`src/rtl/rr_priority_arbiter_pkg.sv`:
```
// Shared constants and types for the N-way round-robin / fixed-priority arbiter.
package arb_pkg;

  // Arbitration policy selectors for the MODE parameter.
  localparam int ARB_FIXED = 0;
  localparam int ARB_RR    = 1;

  // IDLE: no grant outstanding. GRANT: a registered grant is being presented.
  typedef enum logic {
    ARB_IDLE  = 1'b0,
    ARB_GRANT = 1'b1
  } arb_state_t;

endpackage : arb_pkg

```
`src/rtl/rr_priority_arbiter_if.sv`:
```
// Request/grant bundle between requesters (master) and the arbiter (slave).
interface rr_priority_arbiter_if #(
  parameter int N = 8
);
  localparam int IDX_W = $clog2(N);

  logic [N-1:0]     req;
  logic [N-1:0]     grant;
  logic [IDX_W-1:0] grant_idx;
  logic             grant_valid;

  modport master (
    output req,
    input  grant,
    input  grant_idx,
    input  grant_valid
  );

  modport slave (
    input  req,
    output grant,
    output grant_idx,
    output grant_valid
  );

endinterface : rr_priority_arbiter_if

```
`src/rtl/rr_priority_arbiter_prio_enc_n.sv`:
```
// Combinational N-input priority encoder: the highest set bit wins.
module prio_enc_n #(
  parameter int N     = 8,
  parameter int IDX_W = $clog2(N)
) (
  input  logic [N-1:0]     req,
  output logic [IDX_W-1:0] idx,
  output logic             any
);

  // Scan upward so the last (highest) set bit overwrites earlier hits.
  always_comb begin
    // NOTE: every output gets a default before the loop; otherwise req==0
    // leaves idx unassigned on that path and a latch is inferred.
    idx = '0;
    any = 1'b0;
    for (int i = 0; i < N; i++) begin
      if (req[i]) begin
        idx = IDX_W'(i);
        any = 1'b1;
      end
    end
  end

endmodule : prio_enc_n

```
`src/rtl/rr_priority_arbiter.sv`:
```
// N-way arbiter with registered one-hot grant, fixed-priority or round-robin
// selection, optional grant locking and a starvation guard on locked grants.
module rr_priority_arbiter
  import arb_pkg::*;
#(
  parameter int N        = 8,
  parameter int IDX_W    = $clog2(N),
  parameter int MODE     = ARB_RR,
  parameter int LOCK     = 1,
  parameter int MAX_HOLD = 0
) (
  input  logic                 clk,
  input  logic                 rst_n,
  rr_priority_arbiter_if.slave bus
);

  // Hold counter is at least one bit wide even when the guard is disabled.
  localparam int                HC_W     = (MAX_HOLD > 0) ? $clog2(MAX_HOLD + 1) : 1;
  localparam logic [HC_W-1:0]   HOLD_LIM = (MAX_HOLD > 0) ? HC_W'(MAX_HOLD - 1) : '0;
  localparam logic [IDX_W-1:0]  LAST_IDX = IDX_W'(N - 1);
  localparam logic [IDX_W:0]    N_EXT    = (IDX_W + 1)'(N);

  arb_state_t       state;
  arb_state_t       next_state;
  logic [IDX_W-1:0] ptr;
  logic [HC_W-1:0]  hold_cnt;
  logic [N-1:0]     grant_q;
  logic [IDX_W-1:0] idx_q;
  logic             valid_q;

  logic             holder_req;
  logic             others_req;
  logic             guard;
  logic             hold;
  logic [N-1:0]     arb_req;
  logic [N-1:0]     rot_rev;
  logic [IDX_W:0]   rot_sum;
  logic [N-1:0]     enc_in;
  logic [IDX_W-1:0] enc_idx;
  logic             enc_any;
  logic [IDX_W:0]   un_sum;
  logic [IDX_W-1:0] win;

  logic [N-1:0]     nxt_grant;
  logic [IDX_W-1:0] nxt_idx;
  logic             nxt_valid;
  logic [HC_W-1:0]  nxt_hold;
  logic [IDX_W-1:0] nxt_ptr;

  assign bus.grant       = grant_q;
  assign bus.grant_idx   = idx_q;
  assign bus.grant_valid = valid_q;

  // A locked holder keeps the grant unless it drops req or the guard fires;
  // the guard masks the holder out so a waiting requester must win.
  assign holder_req = valid_q && bus.req[idx_q];
  assign others_req = |(bus.req & ~grant_q);
  assign guard      = (LOCK != 0) && (MAX_HOLD > 0) && (state == ARB_GRANT) &&
                      holder_req && others_req && (hold_cnt >= HOLD_LIM);
  assign hold       = (LOCK != 0) && (state == ARB_GRANT) && holder_req && !guard;
  assign arb_req    = guard ? (bus.req & ~grant_q) : bus.req;

  // Rotate requests so ptr lands at bit 0, then bit-reverse so the
  // highest-wins encoder picks the first request at or above ptr.
  always_comb begin
    rot_rev = '0;
    rot_sum = '0;
    for (int i = 0; i < N; i++) begin
      rot_sum = {1'b0, IDX_W'(i)} + {1'b0, ptr};
      if (rot_sum >= N_EXT) rot_sum = rot_sum - N_EXT;
      rot_rev[N-1-i] = arb_req[rot_sum[IDX_W-1:0]];
    end
  end

  assign enc_in = (MODE == ARB_RR) ? rot_rev : arb_req;

  prio_enc_n #(
    .N     (N),
    .IDX_W (IDX_W)
  ) u_enc (
    .req (enc_in),
    .idx (enc_idx),
    .any (enc_any)
  );

  // Undo the reversal and rotation to recover the absolute winner index.
  always_comb begin
    un_sum = '0;
    win    = enc_idx;
    if (MODE == ARB_RR) begin
      un_sum = {1'b0, LAST_IDX - enc_idx} + {1'b0, ptr};
      if (un_sum >= N_EXT) un_sum = un_sum - N_EXT;
      win = un_sum[IDX_W-1:0];
    end
  end

  // State register.
  always_ff @(posedge clk or negedge rst_n) begin
    // NOTE: sequential state uses non-blocking assignments so every register
    // samples pre-edge values regardless of block evaluation order.
    if (!rst_n) state <= ARB_IDLE;
    else        state <= next_state;
  end

  // Next-state: stay in GRANT while holding or while any request can be served.
  always_comb begin
    next_state = state;
    case (state)
      ARB_IDLE:  if (enc_any) next_state = ARB_GRANT;
      ARB_GRANT: if (!hold && !enc_any) next_state = ARB_IDLE;
      default:   next_state = ARB_IDLE;
    endcase
  end

  // Output decode: hold the current grant, load a new winner, or clear.
  always_comb begin
    nxt_grant = '0;
    nxt_idx   = '0;
    nxt_valid = 1'b0;
    nxt_hold  = '0;
    nxt_ptr   = ptr;
    if (hold) begin
      nxt_grant = grant_q;
      nxt_idx   = idx_q;
      nxt_valid = valid_q;
      nxt_hold  = (hold_cnt != '1) ? hold_cnt + HC_W'(1) : hold_cnt;
    end else if (enc_any) begin
      nxt_grant[win] = 1'b1;
      nxt_idx        = win;
      nxt_valid      = 1'b1;
      if (MODE == ARB_RR) nxt_ptr = (win == LAST_IDX) ? '0 : win + IDX_W'(1);
    end
  end

  // Grant, pointer and hold-counter registers.
  always_ff @(posedge clk or negedge rst_n) begin
    if (!rst_n) begin
      grant_q  <= '0;
      idx_q    <= '0;
      valid_q  <= 1'b0;
      hold_cnt <= '0;
      ptr      <= '0;
    end else begin
      grant_q  <= nxt_grant;
      idx_q    <= nxt_idx;
      valid_q  <= nxt_valid;
      hold_cnt <= nxt_hold;
      ptr      <= nxt_ptr;
    end
  end

endmodule : rr_priority_arbiter

```
`src/flat_wrapper.sv`:
```
// flat-port wrapper written by rule: the top's interface ports become plain ports
module rr_priority_arbiter_flat import arb_pkg::*;
#(
  parameter int N        = 8,
  parameter int IDX_W    = $clog2(N),
  parameter int MODE     = ARB_RR,
  parameter int LOCK     = 1,
  parameter int MAX_HOLD = 0
)
  (clk, rst_n, bus_req, bus_grant, bus_grant_idx, bus_grant_valid);
  rr_priority_arbiter_if #(.N(N)) bus_i ();
  input  logic clk;
  input  logic rst_n;
  input wire logic [$bits(bus_i.req)-1:0] bus_req;
  output wire logic [$bits(bus_i.grant)-1:0] bus_grant;
  output wire logic [$bits(bus_i.grant_idx)-1:0] bus_grant_idx;
  output wire logic [$bits(bus_i.grant_valid)-1:0] bus_grant_valid;
  assign bus_i.req = bus_req;
  assign bus_grant = bus_i.grant;
  assign bus_grant_idx = bus_i.grant_idx;
  assign bus_grant_valid = bus_i.grant_valid;
  rr_priority_arbiter #(.N(N), .IDX_W(IDX_W), .MODE(MODE), .LOCK(LOCK), .MAX_HOLD(MAX_HOLD)) u_core (.clk(clk), .rst_n(rst_n), .bus(bus_i));
endmodule
```
`config.mk`:
```
export PLATFORM = ihp-sg13g2
export DESIGN_NAME = rr_priority_arbiter_flat
export DESIGN_NICKNAME = d
export VERILOG_FILES = /design/src/rtl/rr_priority_arbiter_pkg.sv /design/src/rtl/rr_priority_arbiter_if.sv /design/src/rtl/rr_priority_arbiter_prio_enc_n.sv /design/src/rtl/rr_priority_arbiter.sv /design/src/flat_wrapper.sv
export SDC_FILE = /design/constraint.sdc
export NUM_CORES = 1
export LEC_CHECK = 0
export BUFFER_PORTS_ARGS = -buffer_cell sg13g2_buf_2
export CELL_PAD_IN_SITES_DETAIL_PLACEMENT = 2
export CELL_PAD_IN_SITES_GLOBAL_PLACEMENT = 2
export CORE_UTILIZATION = 39
export DETAILED_ROUTE_END_ITERATION = 8
export PLACE_DENSITY = 0.92
export SLEW_MARGIN = 5
export SYNTH_ARGS = -nofsm -noshare
export SYNTH_HDL_FRONTEND = slang
export SYNTH_SLANG_ARGS = --single-unit
```
`constraint.sdc`:
```
create_clock -name clk -period 2 [get_ports clk]
set_input_delay 0.4 -clock clk [delete_from_list [all_inputs] [get_ports clk]]
set_output_delay 0.4 -clock clk [all_outputs]
set_load 0.02 [all_outputs]
```
---- Yosys cells after proc, flatten, opt, wreduce, memory -nomap -nowiden ----
Cells that the tools add are included.
operators by class
  multiply operators ...................... 0
  $add $sub $neg .......................... 19
  divide/modulo/power cells ............... 0
  multiplexer cells ....................... 50
  bitwise operators ....................... 2
  $lt $le $gt $ge ......................... 20
  shift-type cells ........................ 0
  reduce and logical (&&, ||, !) cells .... 7
  eq/ne operators ......................... 1
operators with widths
  kind                   count
  $mux W3                17
  $lt A3 B4 Y1 const B   10
  $ge A4 B4 Y1 const B   8
  $bmux W1 S3            9
  $sub A3 B1 Y3 const B  9
  $mux W1                21
  $add A3 B3 Y4 const A  4
  $add A2 B3 Y4 const A  2
  $mux W8                1
  $add A1 B3 Y4 const A  1
  $add A3 B3 Y4          1
  $ge A3 B4 Y1 const B   1
  $logic_and A1 B1 Y1    4
  $add A3 B1 Y3 const B  1
  $demux W1 S3           1
  $eq A3 B3 Y1 const B   1
  $ge A3 B1 Y1 const B   1
  $sub A3 B3 Y3 const A  1
  $logic_not A1 Y1       2
  $not A1 Y1             2
  $pmux W1 S2            1
  $reduce_and A2 Y1      1
word-level totals
  ROM bits ................................ 0
  output and inout bits ................... 12
  RAM bits ................................ 0
  bits in registers ....................... 16
  memories ................................ 0
  input bits .............................. 10
  bits in latches ......................... 0

---- Depth between registers and ports, before layout ----
Gate-level depths: netlist of the first run.
  depth after elaboration ................. 21
  gate-level depth with buffers ........... 12
  gate-level depth less buffers ........... 9

---- By module ----
A second synthesis of the first run with hierarchy kept.
unflattened totals
  cells, all modules ...................... 134
  area total of the unflattened synthesis .. 2322.4 um^2
modules (own cells, without submodules)
  module               times used  area each (um^2)  seq. area each (um^2)  cells each
  rr_priority_arbiter  1           2208.1            783.8                  122
  prio_enc_n           1           114.3             0.0                    12

---- Worst setup path after synthesis of the first run ----
Ideal clock, no wire load.
  path type ............................... input-to-reg
  from .................................... input port bus_req[7]
  to ...................................... register u_core.grant_q[2], in the netlist u_core.bus.grant[2]
  setup slack ............................. 0.106 ns
  arrival ................................. 1.775 ns
  library setup time ...................... 0.119 ns
  stages on the path ...................... 10
  path buffers ............................ 1
  path through ............................ buf_2 -> mux2_1 -> mux2_1 -> mux2_2 -> nor4_2 -> o21ai_1 -> mux2_1 -> xnor2_1 -> nor3_2 -> a21o_1
between the ends
  word-level cells in the longest chain between the ends .. 18
  elaborated cells on any way between the ends .. 46
  those cells by class .................... add/sub (3); order compare (3); mux (37); reduce/logical (3)
RTL lines
  what                                                                line                                  RTL
  start, declared                                                     flat_wrapper.sv:14                    input wire logic [$bits(bus_i.req)-1:0] bus_req;
  $bmux W1 S3                                                         rr_priority_arbiter.sv:71             rot_rev[N-1-i] = arb_req[rot_sum[IDX_W-1:0]];
  $mux W1 (implied by the code)                                       rr_priority_arbiter.sv:71
  $mux W1                                                             rr_priority_arbiter_prio_enc_n.sv:18  if (req[i]) begin
  $mux W3 (6 in series)                                               rr_priority_arbiter_prio_enc_n.sv:18
  $sub A3 B3 Y3                                                       rr_priority_arbiter.sv:91             un_sum = {1'b0, LAST_IDX - enc_idx} + {1'b0, ptr};
  $add A3 B3 Y4                                                       rr_priority_arbiter.sv:91
  $ge A4 B4 Y1 or $sub A3 B1 Y3 (tied branches)                       rr_priority_arbiter.sv:92             if (un_sum >= N_EXT) un_sum = un_sum - N_EXT;
  $mux W3                                                             rr_priority_arbiter.sv:92
  $lt A3 B4 Y1 (implied by the code) or $ge A3 B1 Y1 (tied branches)  rr_priority_arbiter.sv:128            nxt_grant[win] = 1'b1;
  $logic_and A1 B1 Y1 (implied by the code)                           rr_priority_arbiter.sv:128
  $mux W1 (implied by the code)                                       rr_priority_arbiter.sv:128
  $demux W1 S3                                                        rr_priority_arbiter.sv:128
  $mux W8                                                             rr_priority_arbiter.sv:127            end else if (enc_any) begin
  end signal, assigned                                                rr_priority_arbiter.sv:144            grant_q <= nxt_grant;
  end, declared                                                       rr_priority_arbiter.sv:27             logic [N-1:0] grant_q;
Parallel ways exist; a longest one is shown, timed or not. The select of a mux whose other input is x is not followed.
A chain may end at the register's enable or synchronous reset.

---- Worst setup path after layout of the first run ----
  from .................................... register u_core.ptr[1]
  to ...................................... register u_core.grant_q[4], in the netlist u_core.bus.grant[4]
between the ends
  word-level cells in the longest chain between the ends .. 21
  elaborated cells on any way between the ends .. 73
  those cells by class .................... add/sub (18); order compare (11); mux (43); reduce/logical (1)
RTL lines
  what                                                                line                                  RTL
  start, declared                                                     rr_priority_arbiter.sv:25             logic [IDX_W-1:0] ptr;
  start signal, assigned                                              rr_priority_arbiter.sv:148            ptr <= nxt_ptr;
  $add A3 B3 Y4                                                       rr_priority_arbiter.sv:69             rot_sum = {1'b0, IDX_W'(i)} + {1'b0, ptr};
  $ge A4 B4 Y1 or $sub A3 B1 Y3 (tied branches)                       rr_priority_arbiter.sv:70             if (rot_sum >= N_EXT) rot_sum = rot_sum - N_EXT;
  $mux W3                                                             rr_priority_arbiter.sv:70
  $bmux W1 S3                                                         rr_priority_arbiter.sv:71
  $mux W1 (implied by the code)                                       rr_priority_arbiter.sv:71
  $mux W1                                                             rr_priority_arbiter_prio_enc_n.sv:18
  $mux W3 (6 in series)                                               rr_priority_arbiter_prio_enc_n.sv:18
  $sub A3 B3 Y3                                                       rr_priority_arbiter.sv:91
  $add A3 B3 Y4                                                       rr_priority_arbiter.sv:91
  $ge A4 B4 Y1 or $sub A3 B1 Y3 (tied branches)                       rr_priority_arbiter.sv:92
  $mux W3                                                             rr_priority_arbiter.sv:92
  $lt A3 B4 Y1 (implied by the code) or $ge A3 B1 Y1 (tied branches)  rr_priority_arbiter.sv:128
  $logic_and A1 B1 Y1 (implied by the code)                           rr_priority_arbiter.sv:128
  $mux W1 (implied by the code)                                       rr_priority_arbiter.sv:128
  $demux W1 S3                                                        rr_priority_arbiter.sv:128
  $mux W8 *                                                           rr_priority_arbiter.sv:127
Mark *: on every way between the ends. The rest lies on a longest branch, timed or not. The select of a mux whose other input is x is not followed.

==> results of run 1 <==
[cells by family after synthesis]
| kind of cell | count (synthesis) |
|---|---|
| AOI/OAI and AO/OA | 35 |
| buffers and inverters | 18 |
| xor gates and xnor gates | 6 |
| and+or+nand+nor | 67 |
| muxes | 30 |
| DFF | 16 |
[placed cells by master, fill, tap and decap left out, types with 2 or more instances in the layout]
master / count
nor4_1: 3
dfrbpq_2: 2
nand2_1: 18
inv_2: 2
mux2_2: 2
mux4_1: 6
xnor2_1: 5
or4_1: 6
nor2_1: 9
nor4_2: 2
o21ai_1: 21
nor3_1: 4
inv_1: 6
a21oi_1: 4
mux2_1: 22
and2_1: 2
buf_4: 8
a22oi_1: 3
nor3_2: 2
nand2b_1: 10
or2_1: 6
buf_2: 24
a21o_1: 5
buf_1: 26
dfrbpq_1: 14
[critical path, cell delays in order (launching register included)]
cell and delay (ps):
dfrbpq_1 270, nand2_2 120, xnor2_1 160, mux2_2 270, or4_1 220, a221oi_1 250
buf_1 160, mux2_1 110, nand2_1 90, o21ai_1 120
[layer usage]
metal   track usage [%]  share of wire [%]  up-vias
Metal1                -                  -      739
Metal2            22.22                 58      772
Metal3            10.22                 38       42
Metal4           0.1355                3.6        0
Metal5                0                  0        -
[final cells by class]
type	count	area share [%]
Clock buffer	5	2.311
Inverter	8	1.502
Multi-Input combinational cell	138	56.04
Sequential cell	16	25.07
Timing Repair Buffer	54	15.08
[through the flow]
stage,total power [mW],setup TNS (ps)
5_1_grt,2.932,-249.1
6_report,2.753,0
2_1_floorplan,1.965,0
3_3_place_gp,2.249,-99.17
3_5_place_dp,2.369,-1114
4_1_cts,2.620,0
[flip-flops by register name, indices dropped and copies added, names as in the netlist]
signal and flops:
u_core.ptr 3, u_core.bus.grant_idx 3, u_core.bus.grant 8, u_core.bus.grant_valid 1, u_core.state 1
[what timing repair did]
action / in CTS / in global routing
setup endpoints to repair: 10 / 10
gates resized for setup: 1 / 13
setup buffers: 4 / 4
pin swaps: 1 / 3
[worst min-delay path by stage]
stage                                   start                   to  depth (start not counted)
after floorplan           u_core.bus.grant[6]  u_core.bus.grant[6]                          2
after global placement    u_core.bus.grant[5]  u_core.bus.grant[5]                          2
after detailed placement  u_core.bus.grant[3]  u_core.bus.grant[3]                          2
after CTS                 u_core.bus.grant[7]  u_core.bus.grant[7]                          2
after global routing      u_core.bus.grant[7]  u_core.bus.grant[7]                          2
final                     u_core.bus.grant[7]  u_core.bus.grant[7]                          2
[where the power goes]
group | switching, mW | internal, mW
Combinational | 1.03 | 0.873
Clock | 0.0760 | 0.0915
Sequential | 0.0768 | 0.609
==> impl_metrics.yaml, run 1 <==
yosys:
  yosysWarnings: 1
  synth_area_leaders: "dfrbpq_1 (29%), mux2_1 (15%), mux4_1 (8.4%)"
  synth_nets: 182
  synth_flop_cell: "dfrbpq_1"
  avgSynthCellArea_um2: 15.75
  ys_ff_latch: 16
  synthMuxAreaShare_pct: 24.58
  syn_inst: 172
  synth_compound_area_share_pct: 12.79
  synth_area_um2: 2709
  synthSimpleGateAreaFrac_pct: 23.58
  synth.largest_area_cell: "dfrbpq_1"
  synth_xor_area_share_pct: 3.215
  yosys.cell_count.top_type: "mux2_1"
  yosysSeqAreaShare_pct: 28.94
  synthTopCellsByCount: "mux2_1 (23), o21ai_1 (21), nand2_1 (19)"
  synth_top_area_share_pct: 28.94
  synth_comb_area_leader: "multiplexers"
  yosysUniqueCellTypes: 32
timing:
  worst_pin_slew_ps: 254.3
  setup_violations: 0
  fmax_mhz: 524.1
  drv_fanout: 0
  whs_ps: 287.2
  period_share_pct: 95.40
  fin_skew_ps: 5.501
  min_period_ps: 1908
  worst_slack_ps: 92.09
  slew_headroom_pct: 89.86
  hold_viol: 0
  finalMaxSlewViolations: 0
layout:
  drive_gt1_share_pct: 20.81
  regArea_um2: 787.5
  diodes: 0
  area_growth_pct: 15.94
  fillCellCount: 434
  multiInputGateArea_um2: 1760
  final_cell_count_no_fill: 221
  fin_nets: 233
  fin_util_pct: 47.65
  design_area_um2: 3141
power_and_ir_drop:
  ir_drop_mv: 7.161
  leakage_nw: 227.5
  powerDensity_nw_per_um2: 876.5
die:
  die_y_um: 118.3
  core_area_um2: 6592
  dieArea_um2: 14000
  start_util_pct: 41.10
  ioPinCount: 22
  std_cell_rows: 21
  chipWidth_um: 118.3
  taps: 0
run_status:
  status: "complete, no violations"
min_path:
  hp-class: "register to register"
grt:
  grt_first_pass_wirelength_mm: 11.98
  overflow: 0
  track_usage_pct: 7.755
  grt_max_degree: 9
  antenna_found_initial: 0
  first_global_vias: 1621
setup_path:
  critPathKind: "register to register"
  r2r_cells: 9
  crit_start: "u_core.ptr[1]"
  rrSetupSlack_ps: 90
  crit-reg2reg-launch: "u_core.ptr[1]"
  r2r-end: "u_core.bus.grant[4]"
  cp_data_arrival_time_ps: 1960
  endpoint: "u_core.bus.grant[4]"
  startpoint_type: "register"
  cp_data_required_time_ps: 2050
  worstPathMaxFanout: 7
  end_kind: "register"
route:
  metal2Wirelength_mm: 4.541
  wl_metal4_um: 278
  wl_per_cell_um: 35.41
  dr_total_vias: 1553
  vias_per_cell: 7.027
  drc_errors: 0
  ant_nets: 0
  drtIter0Drc: 82
  routed_wl_mm: 7.825
  drtPass1Iterations: 4
  dr_wl_metal3_mm: 3.005
flow_run:
  max-cap-violations: 0
clock_tree:
  cts_inserted_buffers: 5
  ctsHoldBuffers: 0
  htreeDepth: 2
  clock_sinks: 16
  clk_pin_slew_ps: 40
  cts.path.max_buffers: 2
  root_buffer: "buf_4"
  clk_latency_ps: 190
  cts_tree: "done"
place:
  place_area_um2: 2950
  port_buffers: 21
  place.gp.congestion: 0.4355
  place_hpwl_mm: 5.690
  dp_cells: 208
  dp_slack_ps: -157.3
Note: power is estimated with default switching activity, not from simulation.
==> inputs of run 2 (changes only) <==
--- a/config.mk
+++ b/config.mk
@@ -11,6 +11,7 @@
 export CORE_UTILIZATION = 39
 export DETAILED_ROUTE_END_ITERATION = 8
 export PLACE_DENSITY = 0.92
+export SETUP_SLACK_MARGIN = 0.2
 export SLEW_MARGIN = 5
 export SYNTH_ARGS = -nofsm -noshare
 export SYNTH_HDL_FRONTEND = slang
==> impl_metrics.yaml, run 2 (synthesized netlist as in run 1, its figures left out) <==
die:
  core_area_um2: 6592
  std_cell_rows: 21
  ioPinCount: 22
  start_util_pct: 41.10
  taps: 0
  die_y_um: 118.3
  chipWidth_um: 118.3
  dieArea_um2: 14000
grt:
  first_global_vias: 1586
  grt_first_pass_wirelength_mm: 11.27
  track_usage_pct: 7.220
  overflow: 0
  grt_max_degree: 9
  antenna_found_initial: 0
clock_tree:
  cts.path.max_buffers: 2
  clk_pin_slew_ps: 40
  htreeDepth: 2
  cts_tree: "done"
  clk_latency_ps: 190
  cts_inserted_buffers: 5
  clock_sinks: 16
  root_buffer: "buf_4"
route:
  drtPass1Iterations: 5
  ant_nets: 0
  routed_wl_mm: 8.292
  drc_errors: 0
  dr_total_vias: 1624
  vias_per_cell: 7.092
  drtIter0Drc: 98
  wl_per_cell_um: 36.21
power_and_ir_drop:
  powerDensity_nw_per_um2: 872.4
  ir_drop_mv: 6.608
  leakage_nw: 224.5
  p_total_mw: 2.811
layout:
  diodes: 0
  design_area_um2: 3222
  area_growth_pct: 18.95
  final_common_cell: "buf_1"
  fin_nets: 241
  drive_gt1_share_pct: 24.89
  final_cell_count_no_fill: 229
  layout_common_cells: "buf_1 (30), buf_2 (28), mux2_1 (22)"
  fin_util_pct: 48.89
  fillCellCount: 428
  largest_reg_flops: 8
run_status:
  status: "complete, no violations"
timing:
  rsz0062_at_grt: "yes"
  hold_viol: 0
  fin_skew_ps: 3.140
  min_period_ps: 1847
  finalMaxSlewViolations: 0
  setup_violations: 0
  drv_fanout: 0
  slew_headroom_pct: 90.37
  period_share_pct: 92.35
  whs_ps: 299.1
  fmax_mhz: 541.4
  worst_pin_slew_ps: 241.5
flow_run:
  max-cap-violations: 0
setup_path:
  critPathKind: "input pin to register"
  startpoint_type: "input pin"
  cp_data_required_time_ps: 2050
  worstPathMaxFanout: 7
  cp_data_arrival_time_ps: 1900
  end_kind: "register"
place:
  place_hpwl_mm: 5.693
  dp_cells: 207
  place_area_um2: 2939
  place.gp.congestion: 0.4790
  port_buffers: 21
min_path:
  hp-class: "register to register"
run 2: cell types whose count changed in the layout (fill, tap and decap cells not counted), sizes merged:
cell	previous run	this run
buf	59	67
run 2: final cells by class:
class	count	area [µm²]	area share [%]
multi-input combinational	138	1780	55.24
sequential	16	789.3	24.49
timing repair buffer	62	529.8	16.44
clock buffer	5	72.58	2.252
inverter	8	50.80	1.577
run 2: worst max-delay path, cell delays in order:
cell and delay (ps):
buf_2 100, mux2_1 160, mux2_1 160, mux2_2 190, buf_1 90, a21o_1 110
o21ai_1 130, mux2_1 160, xnor2_1 110, buf_4 140, inv_2 60, o21ai_1 90
run 2: stage by stage:
stage / setup TNS, ps / setup slack (ps)
2_1_floorplan: 0 / 201.4
3_3_place_gp: 0 / 18.55
3_5_place_dp: -610.3 / -103.5
4_1_cts: 0 / 206.1
5_1_grt: 0 / 45.96
6_report: 0 / 152.9
run 2: what timing repair did:
action	in CTS	in global routing
hold buffers	0	0
endpoints found under the setup margin	13	12
pin swaps	1	6
setup buffers	3	14
resized for setup	14	11
run 2: worst paths after layout:
kind / endpoint / cells after the start / slack [ps] / startpoint
setup / recovery: u_core.bus.grant[6] / 12 / 150 / bus_req[6]
setup reg to reg: u_core.bus.grant[6] / 11 / 150 / u_core.ptr[0]
hold reg to reg: u_core.bus.grant[7] / 2 / 300 / u_core.bus.grant[7]
min in group asynchronous: u_core.ptr[0] / 2 / 640 / rst_n
max in group asynchronous: u_core.bus.grant[4] / 2 / 1330 / rst_n
hold / removal: u_core.bus.grant[7] / 2 / 300 / u_core.bus.grant[7]
run 2: layer usage:
metal   wire [µm]  track usage, %  share of wire (%)
Metal5          0               0                  0
Metal4        524               0                6.3
Metal3       2967           9.782                 36
Metal2       4798           20.46                 58
run 2: report_power, final:
group / internal, mW / switching (mW)
combinational: 0.916 / 1.02
clock: 0.0915 / 0.0752
sequential: 0.612 / 0.0987
total: 1.62 / 1.19
